## src/rtl/l1_l2_request_arbiter_pkg.sv

```systemverilog
// Shared L2 command encodings, default widths and FIFO entry layout for the
// L1-to-L2 request path.
package l2_if_pkg;

  localparam int L2_ADDR_W_DEF = 26;
  localparam int L2_CMD_W_DEF  = 2;
  localparam int L2_NUM_CH_DEF = 2;

  typedef enum logic [L2_CMD_W_DEF-1:0] {
    L2_READ      = 2'd0,
    L2_WRITE     = 2'd1,
    L2_RFO       = 2'd2,
    L2_WRITEBACK = 2'd3
  } l2_cmd_e;

  // Width of a channel index; never narrower than one bit.
  function automatic int src_width(input int n);
    return (n > 1) ? $clog2(n) : 1;
  endfunction

  localparam int L2_SRC_W_DEF = src_width(L2_NUM_CH_DEF);

  typedef struct packed {
    logic [L2_CMD_W_DEF-1:0]  cmd;
    logic [L2_ADDR_W_DEF-1:0] addr;
    logic [L2_SRC_W_DEF-1:0]  src;
  } l2_entry_t;

endpackage

```

## src/rtl/l1_l2_request_arbiter_rr_arbiter.sv

```systemverilog
// Round-robin arbiter: grants the first requester at or after i_ptr (mod NUM_CH)
// when enabled, returning both a one-hot grant and its encoded index.
module rr_arbiter #(
  parameter int NUM_CH = 2,
  parameter int IDX_W  = 1
) (
  input  logic [NUM_CH-1:0] i_req,
  input  logic              i_en,
  input  logic [IDX_W-1:0]  i_ptr,
  output logic [NUM_CH-1:0] o_grant,
  output logic [IDX_W-1:0]  o_idx
);

  int               w_sum;
  logic [IDX_W-1:0] w_ch;
  logic             w_found;

  always_comb begin
    o_grant = '0;
    o_idx   = '0;
    w_found = 1'b0;
    w_sum   = 0;
    w_ch    = '0;
    for (int k = 0; k < NUM_CH; k++) begin
      w_sum = (int'(i_ptr) + k) % NUM_CH;
      w_ch  = IDX_W'(w_sum);
      if (i_en && !w_found && i_req[w_ch]) begin
        o_grant[w_ch] = 1'b1;
        o_idx         = w_ch;
        w_found       = 1'b1;
      end
    end
  end

endmodule

```

## src/rtl/l1_l2_request_arbiter.sv

```systemverilog
// N-channel L1 request arbiter feeding a DEPTH-entry FIFO that drains to the
// single L2 command port; also counts requests forwarded to L2.
module l1_l2_request_arbiter
  import l2_if_pkg::*;
#(
  parameter int NUM_CH = L2_NUM_CH_DEF,
  parameter int ADDR_W = L2_ADDR_W_DEF,
  parameter int CMD_W  = L2_CMD_W_DEF,
  parameter int DEPTH  = 4
) (
  input  logic                          Clock,
  input  logic                          clear,
  input  logic [NUM_CH-1:0]             req_valid,
  input  logic [NUM_CH*CMD_W-1:0]       req_cmd,
  input  logic [NUM_CH*ADDR_W-1:0]      req_addr,
  output logic [NUM_CH-1:0]             req_ready,
  output logic                          l2_valid,
  input  logic                          l2_ready,
  output logic [CMD_W-1:0]              command_to_L2,
  output logic [ADDR_W-1:0]             addr_to_L2,
  output logic [src_width(NUM_CH)-1:0]  l2_src,
  output logic [31:0]                   fwd_count,
  output logic [$clog2(DEPTH):0]        occupancy
);

  localparam int SRC_W = src_width(NUM_CH);
  localparam int PTR_W = $clog2(DEPTH);
  localparam int CNT_W = PTR_W + 1;

  typedef struct packed {
    logic [CMD_W-1:0]  cmd;
    logic [ADDR_W-1:0] addr;
    logic [SRC_W-1:0]  src;
  } entry_t;

  logic [CMD_W-1:0]  w_cmd  [NUM_CH];
  logic [ADDR_W-1:0] w_addr [NUM_CH];

  generate
    for (genvar gi = 0; gi < NUM_CH; gi++) begin : g_unpack
      assign w_cmd[gi]  = req_cmd[gi*CMD_W +: CMD_W];
      assign w_addr[gi] = req_addr[gi*ADDR_W +: ADDR_W];
    end
  endgenerate

  entry_t            r_mem [DEPTH];
  entry_t            r_head_entry;
  logic [PTR_W-1:0]  r_head_ptr;
  logic [PTR_W-1:0]  r_tail_ptr;
  logic [CNT_W-1:0]  r_count;
  logic [SRC_W-1:0]  r_rr_ptr;
  logic [31:0]       r_fwd_count;

  logic              w_pop;
  logic              w_accept;
  logic              w_push;
  logic [NUM_CH-1:0] w_grant;
  logic [SRC_W-1:0]  w_idx;
  entry_t            w_new;
  logic [PTR_W-1:0]  w_head_nxt_ptr;

  assign w_pop    = (r_count != '0) && l2_ready;
  // A full FIFO still accepts when its head leaves in the same cycle.
  assign w_accept = !clear && ((r_count < CNT_W'(DEPTH)) || w_pop);

  rr_arbiter #(
    .NUM_CH (NUM_CH),
    .IDX_W  (SRC_W)
  ) u_rr_arbiter (
    .i_req   (req_valid),
    .i_en    (w_accept),
    .i_ptr   (r_rr_ptr),
    .o_grant (w_grant),
    .o_idx   (w_idx)
  );

  assign w_push         = |w_grant;
  assign w_new          = '{cmd: w_cmd[w_idx], addr: w_addr[w_idx], src: w_idx};
  assign w_head_nxt_ptr = r_head_ptr + PTR_W'(1);

  always_ff @(posedge Clock) begin
    if (w_push) begin
      r_mem[r_tail_ptr] <= w_new;
    end
  end

  always_ff @(posedge Clock) begin
    if (clear) begin
      r_head_ptr   <= '0;
      r_tail_ptr   <= '0;
      r_count      <= '0;
      r_rr_ptr     <= '0;
      r_fwd_count  <= '0;
      r_head_entry <= '0;
    end else begin
      if (w_push) begin
        r_tail_ptr <= r_tail_ptr + PTR_W'(1);
        r_rr_ptr   <= (w_idx == SRC_W'(NUM_CH - 1)) ? '0 : w_idx + SRC_W'(1);
      end
      if (w_pop) begin
        r_head_ptr  <= w_head_nxt_ptr;
        r_fwd_count <= r_fwd_count + 32'd1;
      end
      case ({w_push, w_pop})
        2'b10:   r_count <= r_count + CNT_W'(1);
        2'b01:   r_count <= r_count - CNT_W'(1);
        default: r_count <= r_count;
      endcase
      // Head register: the incoming entry bypasses storage when it becomes head.
      if (w_push && ((r_count == '0) || ((r_count == CNT_W'(1)) && w_pop))) begin
        r_head_entry <= w_new;
      end else if (w_pop) begin
        r_head_entry <= r_mem[w_head_nxt_ptr];
      end
    end
  end

  assign req_ready     = w_grant;
  assign l2_valid      = (r_count != '0);
  assign command_to_L2 = r_head_entry.cmd;
  assign addr_to_L2    = r_head_entry.addr;
  assign l2_src        = r_head_entry.src;
  assign fwd_count     = r_fwd_count;
  assign occupancy     = r_count;

endmodule

```

## config.mk

```make
export PLATFORM = ihp-sg13g2
export DESIGN_NAME = l1_l2_request_arbiter
export DESIGN_NICKNAME = d
export VERILOG_FILES = /design/src/rtl/l1_l2_request_arbiter_pkg.sv /design/src/rtl/l1_l2_request_arbiter_rr_arbiter.sv /design/src/rtl/l1_l2_request_arbiter.sv
export SDC_FILE = /design/constraint.sdc
export NUM_CORES = 1
export LEC_CHECK = 0
export ABC_CLOCK_PERIOD_IN_PS = 2000
export BUFFER_PORTS_ARGS = -buffer_cell sg13g2_buf_2
export CORE_MARGIN = 17
export CORE_UTILIZATION = 40
export CTS_CLUSTER_SIZE = 7
export DETAILED_ROUTE_END_ITERATION = 16
export SLEW_MARGIN = 20
export SYNTH_ARGS = -nofsm -noshare
export SYNTH_HDL_FRONTEND = slang
export SYNTH_HIERARCHICAL = 1
export SYNTH_SLANG_ARGS = --single-unit
```

## constraint.sdc

```tcl
create_clock -name Clock -period 2 [get_ports Clock]
set_input_delay 0.4 -clock Clock [delete_from_list [all_inputs] [get_ports Clock]]
set_output_delay 0.4 -clock Clock [all_outputs]
set_load 0.005 [all_outputs]
```

==> results of run 1 <==
==> cells by family (layout without fill, tap and decap cells) <==
family,Yosys count,after routing,share of synthesized area
AO/OA/AOI/OAI,227,227,0.135
XOR/XNOR,13,13,0.0115
buffers and inverters,88,348,0.0539
flip-flops,185,185,0.551
multiplexers,47,47,0.0870
other,1,185,0.000441
AND/OR/NAND/NOR,297,297,0.161
==> power by group through the flow <==
stage	sequential, mW	combinational (mW)	clock (mW)
floorplan	6.80	1.50	0
global placement	6.94	2.03	0
detailed placement	6.96	2.07	0
CTS	6.92	2.09	3.60
global route	7.00	2.32	3.76
finish	6.91	2.07	3.55
==> synth_stat cells, drive strengths merged, types with 12 or more instances <==
library cell | instances | share of area
a21oi | 185 | 0.10
a221oi | 29 | 0.026
and2 | 32 | 0.018
buf | 75 | 0.049
dfrbpq | 185 | 0.55
inv | 12 | 0.0040
mux2 | 18 | 0.020
mux4 | 29 | 0.067
nand2 | 41 | 0.019
nand4 | 13 | 0.0086
nor2 | 144 | 0.064
nor2b | 15 | 0.0083
o21ai | 13 | 0.0072
==> worst max-delay path, cell delays in order, from the launching register on <==
cell and delay [ns]:
dfrbpq_1 0.18, nor2b_1 0.08, nor2_1 0.14, nand2_2 0.08, a21oi_2 0.11, buf_1 0.17, buf_2 0.15, buf_2 0.11
==> final cells by class <==
type	instances	area, sq um	share of cell area
clock buffers	49	1500	0.0714
clock inverters	7	38.1	0.00181
inverters	12	65.3	0.00310
multi-input cells	584	6490	0.308
flip-flops and latches	185	9060	0.430
tie cells	185	1340	0.0637
repair buffers	280	2570	0.122
==> routing by layer <==
| layer | wire [um] | GRT usage | part of all wire | vias up |
|---|---|---|---|---|
| Metal5 | 0 | 0 | 0 | - |
| Metal4 | 398 | 0.000542 | 0.012 | 0 |
| Metal3 | 14500 | 0.127 | 0.45 | 78 |
| Metal2 | 17200 | 0.183 | 0.54 | 3302 |
| Metal1 | - | - | - | 3904 |
==> cell usage in the layout (no fill, tap or decap), types with 13 or more instances in the layout <==
cell type    n
tiehi      185
buf_8       44
a21oi_1    183
nor2_1     144
mux2_1      18
o21ai_1     13
a221oi_1    29
dfrbpq_1   185
buf_16      16
buf_1       95
inv_1       19
mux4_1      29
nand4_1     13
and2_1      32
nand2_1     39
buf_2      167
nor2b_1     15
==> registers in the layout (all words and copies together) (netlist names) <==
signal / count
l2_src: 1
command_to_L2: 2
r_rr_ptr: 1
fwd_count: 32
occupancy: 3
addr_to_L2: 26
r_mem: 116
r_tail_ptr: 2
r_head_ptr: 2
==> metrics by stage <==
stage / setup WS (ns) / utilization / instance area, sq um
finish: 0.210 / 0.520 / 21100
global route: 0.0377 / 0.520 / 21100
CTS: 0.163 / 0.520 / 21100
detailed placement: 0.165 / 0.482 / 19500
global placement: 0.233 / 0.482 / 19500
floorplan: 0.120 / - / 17800
==> how the worst min path moves through the flow <==
stage / start / to / slack, ns / cells past startpoint
CTS: req_addr[3] / addr_to_L2[3] / 0.29 / 3
finish: r_mem[1][15] / r_mem[1][15] / 0.30 / 2
detailed placement: r_mem[0][27] / r_mem[0][27] / 0.29 / 2
global placement: r_mem[3][10] / r_mem[3][10] / 0.29 / 2
floorplan: r_mem[2][10] / r_mem[2][10] / 0.28 / 2
global route: req_addr[3] / addr_to_L2[3] / 0.30 / 3
==> summary.txt, run 1 <==
Status
  • Status: finished, violations left
  • Failing checks: max-fanout violations

Global routing
  • Vias in the first global route: 7699
  • Largest net degree at the start of global routing: 17
  • Initial antenna violation count: 0
  • First-pass GRT wire length: 50400 um
  • Total GRT Usage: 0.0761
  • Overflow left after global routing: 0

Drt
  • Iteration-0 DRC Markers: 364
  • Post-route ant nets: 0
  • Vias per cell: 5.59
  • WL final: 32000 um
  • Routed WL per cell: 24.6 um
  • Remaining DRCs: 0
  • Initial DRT Pass Iterations: 4
  • Via count: 7284

Setup path
  • Critical Path RT: 1.60 ns
  • Worst Reg-to-Reg Cells: 7
  • Startpoint types: flop
  • RR Endpoint: addr_to_L2[23]
  • Reg2Reg Setup Slack: 0.38 ns
  • Worst setup EP type: output pin
  • Launch point of the worst path: occupancy[2]
  • Worst Path Arrival: approximately 1.4 ns
  • R2r startpoint: occupancy[2]
  • Largest fanout on the critical path: 6
  • Capture point of the worst path: req_ready[1]
  • Critical path class: reg2out

Clock network
  • TritonCTS Buffers: 49
  • H-tree depth: 5
  • Worst-skew pair later-pin latency: 0.37 ns
  • Hold Buf Count CTS: 0
  • Clock Root Buffer: buf_8
  • Max clock buf depth: 3
  • Post-CTS resize count: 0
  • Clock-pin slew on the worst setup and hold paths: 0.03 ns
  • CTS tree: built
  • Post-CTS Setup Bufs: 0
  • CTS Sinks: 185

Floorplanning
  • Die height: around 240 um
  • Die area: between 0.05 and 0.06 sq mm
  • Initial Util: 0.406
  • Die width: about 240 um
  • FP Rows: 53
  • Tapcell Cnt: 0
  • Ports: 128
  • Core footprint: 0.0405 sq mm

Logic synthesis
  • Synthesized flop and latch total: between 150 and 200
  • Main synth FF type: dfrbpq_1
  • Sequential area share after synthesis: 0.551
  • Post-Syn Instances: around 860
  • Mapped cell area: 0.0164 sq mm
  • Yosys warns: 4
  • Mean Syn Cell Area: 19.2 sq um
  • Post-synthesis cell type count: 35

Power and ir drop
  • Max VDD drop: 9460 uV
  • Combinational share of power: 0.165
  • Total net switching power: 2.54 mW
  • Tot Pwr: between 10 and 15 mW
  • Switching share of power: 0.203
  • Int Power: 9.99 mW
  • Leak: approximately 1300 nW
  • PwrDens: 595 mW/mm^2
  • Clock share of power: 0.284
  • Sequential power share: 0.551

Placed design
  • Placed wire-length estimate: between 20000 and 25000 um
  • Port Buf Inserts: 127
  • Placed insts: 1246
  • Routability cong.: between 0.5 and 0.6

Timing
  • Max-fanout violation count: 1
  • Setup TNS: 0 ns
  • Worst clock skew: 0.00444 ns
  • Max frequency: 559 MHz
  • Worst Tran Pin Value: around 0.45 ns
  • Period utilization: 0.895
  • Fin. max-slew vios: 0
  • Endpoints failing setup: 0
  • RSZ-0062 raised after global routing: false
  • Hold slack: 0.301 ns
  • Slew margin rel.: 0.820
  • Crit path time final: 1.79 ns
  • Final Hold Fails: 0

Flow run
  • Max cap viols: 0

Final layout
  • Final nets: 1358
  • Share of cells above drive strength 1: 0.197
  • Area Growth Syn to Fin: 28.1%
  • Filler cells: 2274
  • Antenna Cells: 0
  • Final cell count without fillers: 1302

Min path
  • Hold Crit Class: reg2reg
Power figures use the tool's default switching activity.
==> run 2: changes to the inputs <==
--- a/config.mk
+++ b/config.mk
@@ -14,5 +14,4 @@
 export SLEW_MARGIN = 20
 export SYNTH_ARGS = -nofsm -noshare
 export SYNTH_HDL_FRONTEND = slang
-export SYNTH_HIERARCHICAL = 1
 export SYNTH_SLANG_ARGS = --single-unit
==> summary.txt, run 2 <==
Setup path
  • Critical path class: reg2out (unchanged)
  • Slowest cell on crit path: dfrbpq_1 (unchanged)
  • Top cell by count, worst path: buf_2 (unchanged)
  • Worst setup EP type: output pin (unchanged)
  • Worst path cell trace: nor2b_2, nor4_1, buf_2, buf_1, buf_2 (was nor2b_1, nor2_1, nand2_2, a21oi_2, buf_1, buf_2, buf_2)
  • Max incr delay on CP: 0.23 ns (was 0.18 ns)
  • Largest fanout on the critical path: 7 (was 6)
  • Startpoint types: flop (unchanged)
  • Critical Path RT: 1.60 ns (about the same)
  • Worst Path Arrival: 1.38 ns (was 1.39 ns)

Logic synthesis
  • Cell taking the most area after synthesis: dfrbpq_1 (unchanged)
  • Synthesized flop and latch total: 185 (unchanged)
  • Share of the synthesized area in the top cell type: 0.553 (was 0.551)
  • Post-Syn Instances: 716 (was 858)
  • Post-synthesis cell type count: 34 (was 35)
  • Main synth FF type: dfrbpq_1 (unchanged)
  • Most common cell in the netlist: dfrbpq_1 (unchanged)
  • Sequential area share after synthesis: 0.553 (was 0.551)
  • Top post-synthesis cells by count: dfrbpq_1 (185), mux2_1 (144), a21oi_1 (64) (was dfrbpq_1 (185), a21oi_1 (183), nor2_1 (144))
  • Yosys warns: 1 (was 4)
  • Mapped cell area: 0.0164 sq mm (about the same)
  • Ranking of synthesized cells by area: dfrbpq_1 (55%), mux2_1 (16%), mux4_1 (6.7%), a21oi_1 (3.5%), o21ai_1 (2.2%) (was dfrbpq_1 (55%), a21oi_1 (10%), mux4_1 (6.7%), nor2_1 (6.4%), a221oi_1 (2.6%))
  • Mean Syn Cell Area: 22.9 sq um (was 19.2 sq um)

Floorplanning
  • Ports: 128 (unchanged)
  • Die area: 0.0559 sq mm (was 0.0561 sq mm)
  • Initial Util: 0.405 (was 0.406)
  • Core footprint: 0.0405 sq mm (unchanged)
  • FP Rows: 53 (unchanged)
  • Die height: 236 um (was 237 um)
  • Tapcell Cnt: 0 (unchanged)
  • Die width: 236 um (was 237 um)

Clock network
  • Post-CTS resize count: 0 (unchanged)
  • TritonCTS Buffers: 49 (unchanged)
  • CTS Sinks: 185 (unchanged)
  • CTS tree: built (unchanged)
  • Hold Buf Count CTS: 0 (unchanged)
  • Clock Root Buffer: buf_8 (unchanged)
  • H-tree depth: 5 (unchanged)
  • Worst-skew pair later-pin latency: 0.37 ns (about the same)
  • Max clock buf depth: 3 (unchanged)
  • Clock-pin slew on the worst setup and hold paths: 0.03 ns (about the same)
  • Post-CTS Setup Bufs: 0 (unchanged)

Drt
  • WL final: 29200 um (was 32000 um)
  • Metal3 routed WL: 13600 um (was 14500 um)
  • Via count: 6093 (was 7284)
  • Vias per cell: 5.56 (was 5.59)
  • DR WL Metal4: 264 um (was 398 um)
  • Routed WL per cell: 26.6 um (was 24.6 um)
  • Iteration-0 DRC Markers: 231 (was 364)
  • Post-route ant nets: 0 (unchanged)
  • Metal2 WL: 15300 um (was 17200 um)
  • Remaining DRCs: 0 (unchanged)
  • Initial DRT Pass Iterations: 4 (unchanged)

Timing
  • Setup TNS: 0 ns (unchanged)
  • Worst Tran Pin Value: 0.523 ns (was 0.451 ns)
  • Fin. max-slew vios: 0 (unchanged)
  • Period utilization: 0.892 (was 0.895)
  • Max frequency: 560 MHz (was 559 MHz)
  • Worst clock skew: 0.00726 ns (was 0.00444 ns)
  • Final Hold Fails: 0 (unchanged)
  • Slew margin rel.: 0.791 (was 0.820)
  • Max-fanout violation count: 1 (unchanged)
  • Crit path time final: 1.78 ns (was 1.79 ns)
  • RSZ-0062 raised after global routing: false (unchanged)
  • Endpoints failing setup: 0 (unchanged)

Final layout
  • Multi-input gate area: 0.00657 sq mm (was 0.00649 sq mm)
  • Final nets: 1152 (was 1358)
  • Filler cells: 2246 (was 2274)
  • Share of cells above drive strength 1: 0.194 (was 0.197)
  • Commonest cells after routing, fill and taps aside: dfrbpq_1 (185), tiehi (185), mux2_1 (144) (was dfrbpq_1 (185), tiehi (185), a21oi_1 (183))
  • Antenna Cells: 0 (unchanged)
  • Reg area: 0.00906 sq mm (unchanged)
  • Area Growth Syn to Fin: 24.7% (was 28.1%)
  • Largest register by flop count: r_mem (unchanged)
  • Util after Layout: 0.505 (was 0.520)
  • Max FFs per register: 116 (unchanged)

Min path
  • Hold Crit Class: in2reg (was reg2reg)

Global routing
  • Vias in the first global route: 6706 (was 7699)
  • Initial antenna violation count: 0 (unchanged)
  • Overflow left after global routing: 0 (unchanged)
  • First-pass GRT wire length: 45500 um (was 50400 um)
  • Total GRT Usage: 0.0698 (was 0.0761)
  • Largest net degree at the start of global routing: 17 (unchanged)

Placed design
  • Routability cong.: 0.542 (was 0.508)
  • Port Buf Inserts: 127 (unchanged)
  • Placed wire-length estimate: 22000 um (was 24500 um)

Power and ir drop
  • Tot Pwr: 12.2 mW (was 12.5 mW)
  • PwrDens: 597 mW/mm^2 (was 595 mW/mm^2)
  • Leak: 1380 nW (was 1340 nW)
  • Max VDD drop: 5950 uV (was 9460 uV)

Flow run
  • Max cap viols: 0 (unchanged)

Status
  • Status: finished, violations left (unchanged)
  • Failing checks: max-fanout violations (unchanged)
[run 2: per-stage QoR]
step | setup WS [ns] | hold WS [ns] | area (sq um) | cells
6_report | 0.216 | 0.174 | 20400 | 1096
5_1_grt | 0.0783 | 0.139 | 20400 | 1096
4_1_cts | 0.168 | 0.155 | 20400 | 1096
3_5_place_dp | 0.138 | 0.309 | 18900 | 1040
3_3_place_gp | 0.203 | 0.308 | 18900 | 1040
2_1_floorplan | 0.602 | 0.289 | 17700 | 900
[run 2: metal layers]
metal,vias up,part of all wire,GRT usage
Metal1,3312,-,-
Metal2,2720,0.52,0.164
Metal3,58,0.47,0.119
Metal4,3,0.0091,0.000544
Metal5,-,0.00058,0
[run 2: path summary, 6_finish.rpt]
| kind | start | to | slack [ns] | cells after the start |
|---|---|---|---|---|
| max | occupancy[2] | req_ready[1] | 0.22 | 5 |
| min | clear | r_tail_ptr[1] | 0.17 | 2 |
| max reg2reg | occupancy[2] | r_mem[0][18] | 0.44 | 5 |
| min reg2reg | r_mem[2][25] | r_mem[2][25] | 0.31 | 1 |
[run 2: kinds of logic after synthesis]
kind of cell | after synthesis | synth area share
compound gates | 107 | 0.0605
xor+xnor | 30 | 0.0266
simple gates | 152 | 0.0868
other cells | 1 | 0.000443
buf+inv | 68 | 0.0456
mux | 173 | 0.227
flops | 185 | 0.553
[run 2: layout make-up]
type,count,area share
Sequential cell,185,0.444
Clock inverter,7,0.00187
Multi-Input combinational cell,462,0.321
Timing Repair Buffer,199,0.0914
Tie cell,185,0.0657
Clock buffer,49,0.0736
Inverter,9,0.00240
[run 2: worst max-delay path: cells and delay by family (launching register included)]
family / cells / cell delay [ns]
buffers and inverters: 3 / 0.50
and+or+nand+nor: 2 / 0.29
DFF: 1 / 0.23
[run 2: where the power goes]
part / switching (mW) / internal [mW] / total, mW
Sequential: 0.358 / 6.28 / 6.63
Combinational: 0.773 / 1.23 / 2.01
Clock: 1.16 / 2.38 / 3.55
Total: 2.29 / 9.90 / 12.2
==> run 3: changes to the inputs <==
--- a/config.mk
+++ b/config.mk
@@ -9,6 +9,7 @@
 export BUFFER_PORTS_ARGS = -buffer_cell sg13g2_buf_2
 export CORE_MARGIN = 17
 export CORE_UTILIZATION = 40
+export CTS_BUF_LIST = sg13g2_buf_4
 export CTS_CLUSTER_SIZE = 7
 export DETAILED_ROUTE_END_ITERATION = 16
 export SLEW_MARGIN = 20
==> summary.txt, run 3 (same netlist as run 2, synthesis figures left out) <==
Clock network
  • H-tree depth: 5 (unchanged)
  • Max clock buf depth: 3 (unchanged)
  • CTS Sinks: 185 (unchanged)
  • Clock Root Buffer: buf_4 (was buf_8)
  • Clock-pin slew on the worst setup and hold paths: 0.05 ns (was 0.03 ns)
  • Worst-skew pair later-pin latency: 0.40 ns (was 0.37 ns)
  • Post-CTS Setup Bufs: 0 (unchanged)
  • CTS tree: built (unchanged)
  • Hold Buf Count CTS: 0 (unchanged)
  • Post-CTS resize count: 0 (unchanged)
  • TritonCTS Buffers: 49 (unchanged)

Setup path
  • Delay-heaviest family, CP: buffers and inverters (unchanged)
  • Critical Path RT: 1.60 ns (about the same)
  • Slowest cell on crit path: dfrbpq_1 (unchanged)
  • Max incr delay on CP: 0.23 ns (about the same)
  • Worst Path Arrival: 1.42 ns (was 1.38 ns)
  • Worst setup EP type: output pin (unchanged)
  • Largest fanout on the critical path: 7 (unchanged)
  • Buf/Inv on CP: 3 (unchanged)
  • Critical path class: reg2out (unchanged)
  • Startpoint types: flop (unchanged)
  • Worst path cell trace: nor2b_2, nor4_1, buf_2, buf_1, buf_2 (unchanged)
  • Top cell by count, worst path: buf_2 (unchanged)

Floorplanning
  • Initial Util: 0.405 (unchanged)
  • Die area: 0.0559 sq mm (unchanged)
  • Core footprint: 0.0405 sq mm (unchanged)
  • FP Rows: 53 (unchanged)
  • Die width: 236 um (unchanged)
  • Tapcell Cnt: 0 (unchanged)
  • Die height: 236 um (unchanged)
  • Ports: 128 (unchanged)

Timing
  • Final Hold Fails: 0 (unchanged)
  • Period utilization: 0.912 (was 0.892)
  • Slew margin rel.: 0.793 (was 0.791)
  • Fin. max-slew vios: 0 (unchanged)
  • Endpoints failing setup: 0 (unchanged)
  • Setup TNS: 0 ns (unchanged)
  • Worst clock skew: 0.00740 ns (was 0.00726 ns)
  • RSZ-0062 raised after global routing: false (unchanged)
  • Max frequency: 548 MHz (was 560 MHz)
  • Max-fanout violation count: 1 (unchanged)
  • Fin worst setup slack: 0.176 ns (was 0.216 ns)
  • Worst Tran Pin Value: 0.518 ns (was 0.523 ns)
  • Crit path time final: 1.82 ns (was 1.78 ns)

Final layout
  • Share of cells above drive strength 1: 0.194 (unchanged)
  • Area Growth Syn to Fin: 19.9% (was 24.7%)
  • Commonest cells after routing, fill and taps aside: dfrbpq_1 (185), tiehi (185), mux2_1 (144) (unchanged)
  • Util after Layout: 0.485 (was 0.505)
  • Largest register by flop count: r_mem (unchanged)
  • Max FFs per register: 116 (unchanged)
  • Final nets: 1152 (unchanged)
  • Antenna Cells: 0 (unchanged)

Drt
  • Iteration-0 DRC Markers: 225 (was 231)
  • Routed WL per cell: 26.6 um (about the same)
  • Via count: 6066 (was 6093)
  • Post-route ant nets: 0 (unchanged)
  • WL final: 29100 um (was 29200 um)
  • Initial DRT Pass Iterations: 4 (unchanged)
  • Vias per cell: 5.53 (was 5.56)
  • Remaining DRCs: 0 (unchanged)

Placed design
  • Port Buf Inserts: 127 (unchanged)
  • Placed wire-length estimate: 22000 um (unchanged)
  • Place WS: 0.138 ns (unchanged)
  • Routability cong.: 0.542 (unchanged)

Global routing
  • Overflow left after global routing: 0 (unchanged)
  • Initial antenna violation count: 0 (unchanged)
  • First-pass GRT wire length: 45400 um (was 45500 um)
  • Vias in the first global route: 6698 (was 6706)
  • Total GRT Usage: 0.0697 (was 0.0698)
  • Largest net degree at the start of global routing: 17 (unchanged)

Power and ir drop
  • Leak: 1410 nW (was 1380 nW)
  • PwrDens: 531 mW/mm^2 (was 597 mW/mm^2)
  • Max VDD drop: 5960 uV (was 5950 uV)

Status
  • Failing checks: max-fanout violations (unchanged)
  • Status: finished, violations left (unchanged)

Min path
  • Hold Crit Class: in2reg (unchanged)

Flow run
  • Max cap viols: 0 (unchanged)
[run 3: power by group]
group	switching [mW]	internal, mW
logic	0.771	1.24
clock network	0.898	0.908
registers	0.354	6.25
total	2.02	8.40
[run 3: area by class of cell]
type / instances / area (sq um)
Clock buffer: 49 / 711
Clock inverter: 7 / 38.1
Fill cell: 2305 / 20800
Inverter: 9 / 49.0
Multi-Input combinational cell: 462 / 6570
Sequential cell: 185 / 9060
Tie cell: 185 / 1340
Timing Repair Buffer: 199 / 1870
[run 3: worst paths after layout]
kind / slack, ns / from / end / depth (start not counted)
max reg2reg: 0.43 / occupancy[2] / r_mem[0][20] / 5
min reg2reg: 0.32 / r_mem[3][18] / r_mem[3][18] / 1
max: 0.18 / occupancy[2] / req_ready[1] / 5
min: 0.15 / clear / r_tail_ptr[1] / 2
[run 3: metal layers]
metal / GRT usage / routed length (um) / vias up
Metal3: 0.119 / 13600 / 36
Metal5: 0 / 0 / -
Metal4: 0.000544 / 166 / 0
Metal1: - / - / 3300
Metal2: 0.164 / 15400 / 2730
[run 3: stage by stage]
step                hold slack [ns]  cells  power [mW]  instance area, sq um
detailed placement            0.309   1040        8.70                 18900
global route                 0.0968   1096        10.9                 19600
global placement              0.308   1040        8.66                 18900
finish                        0.146   1096        10.4                 19600
CTS                           0.120   1096        10.5                 19600
floorplan                     0.289    900        8.05                 17700
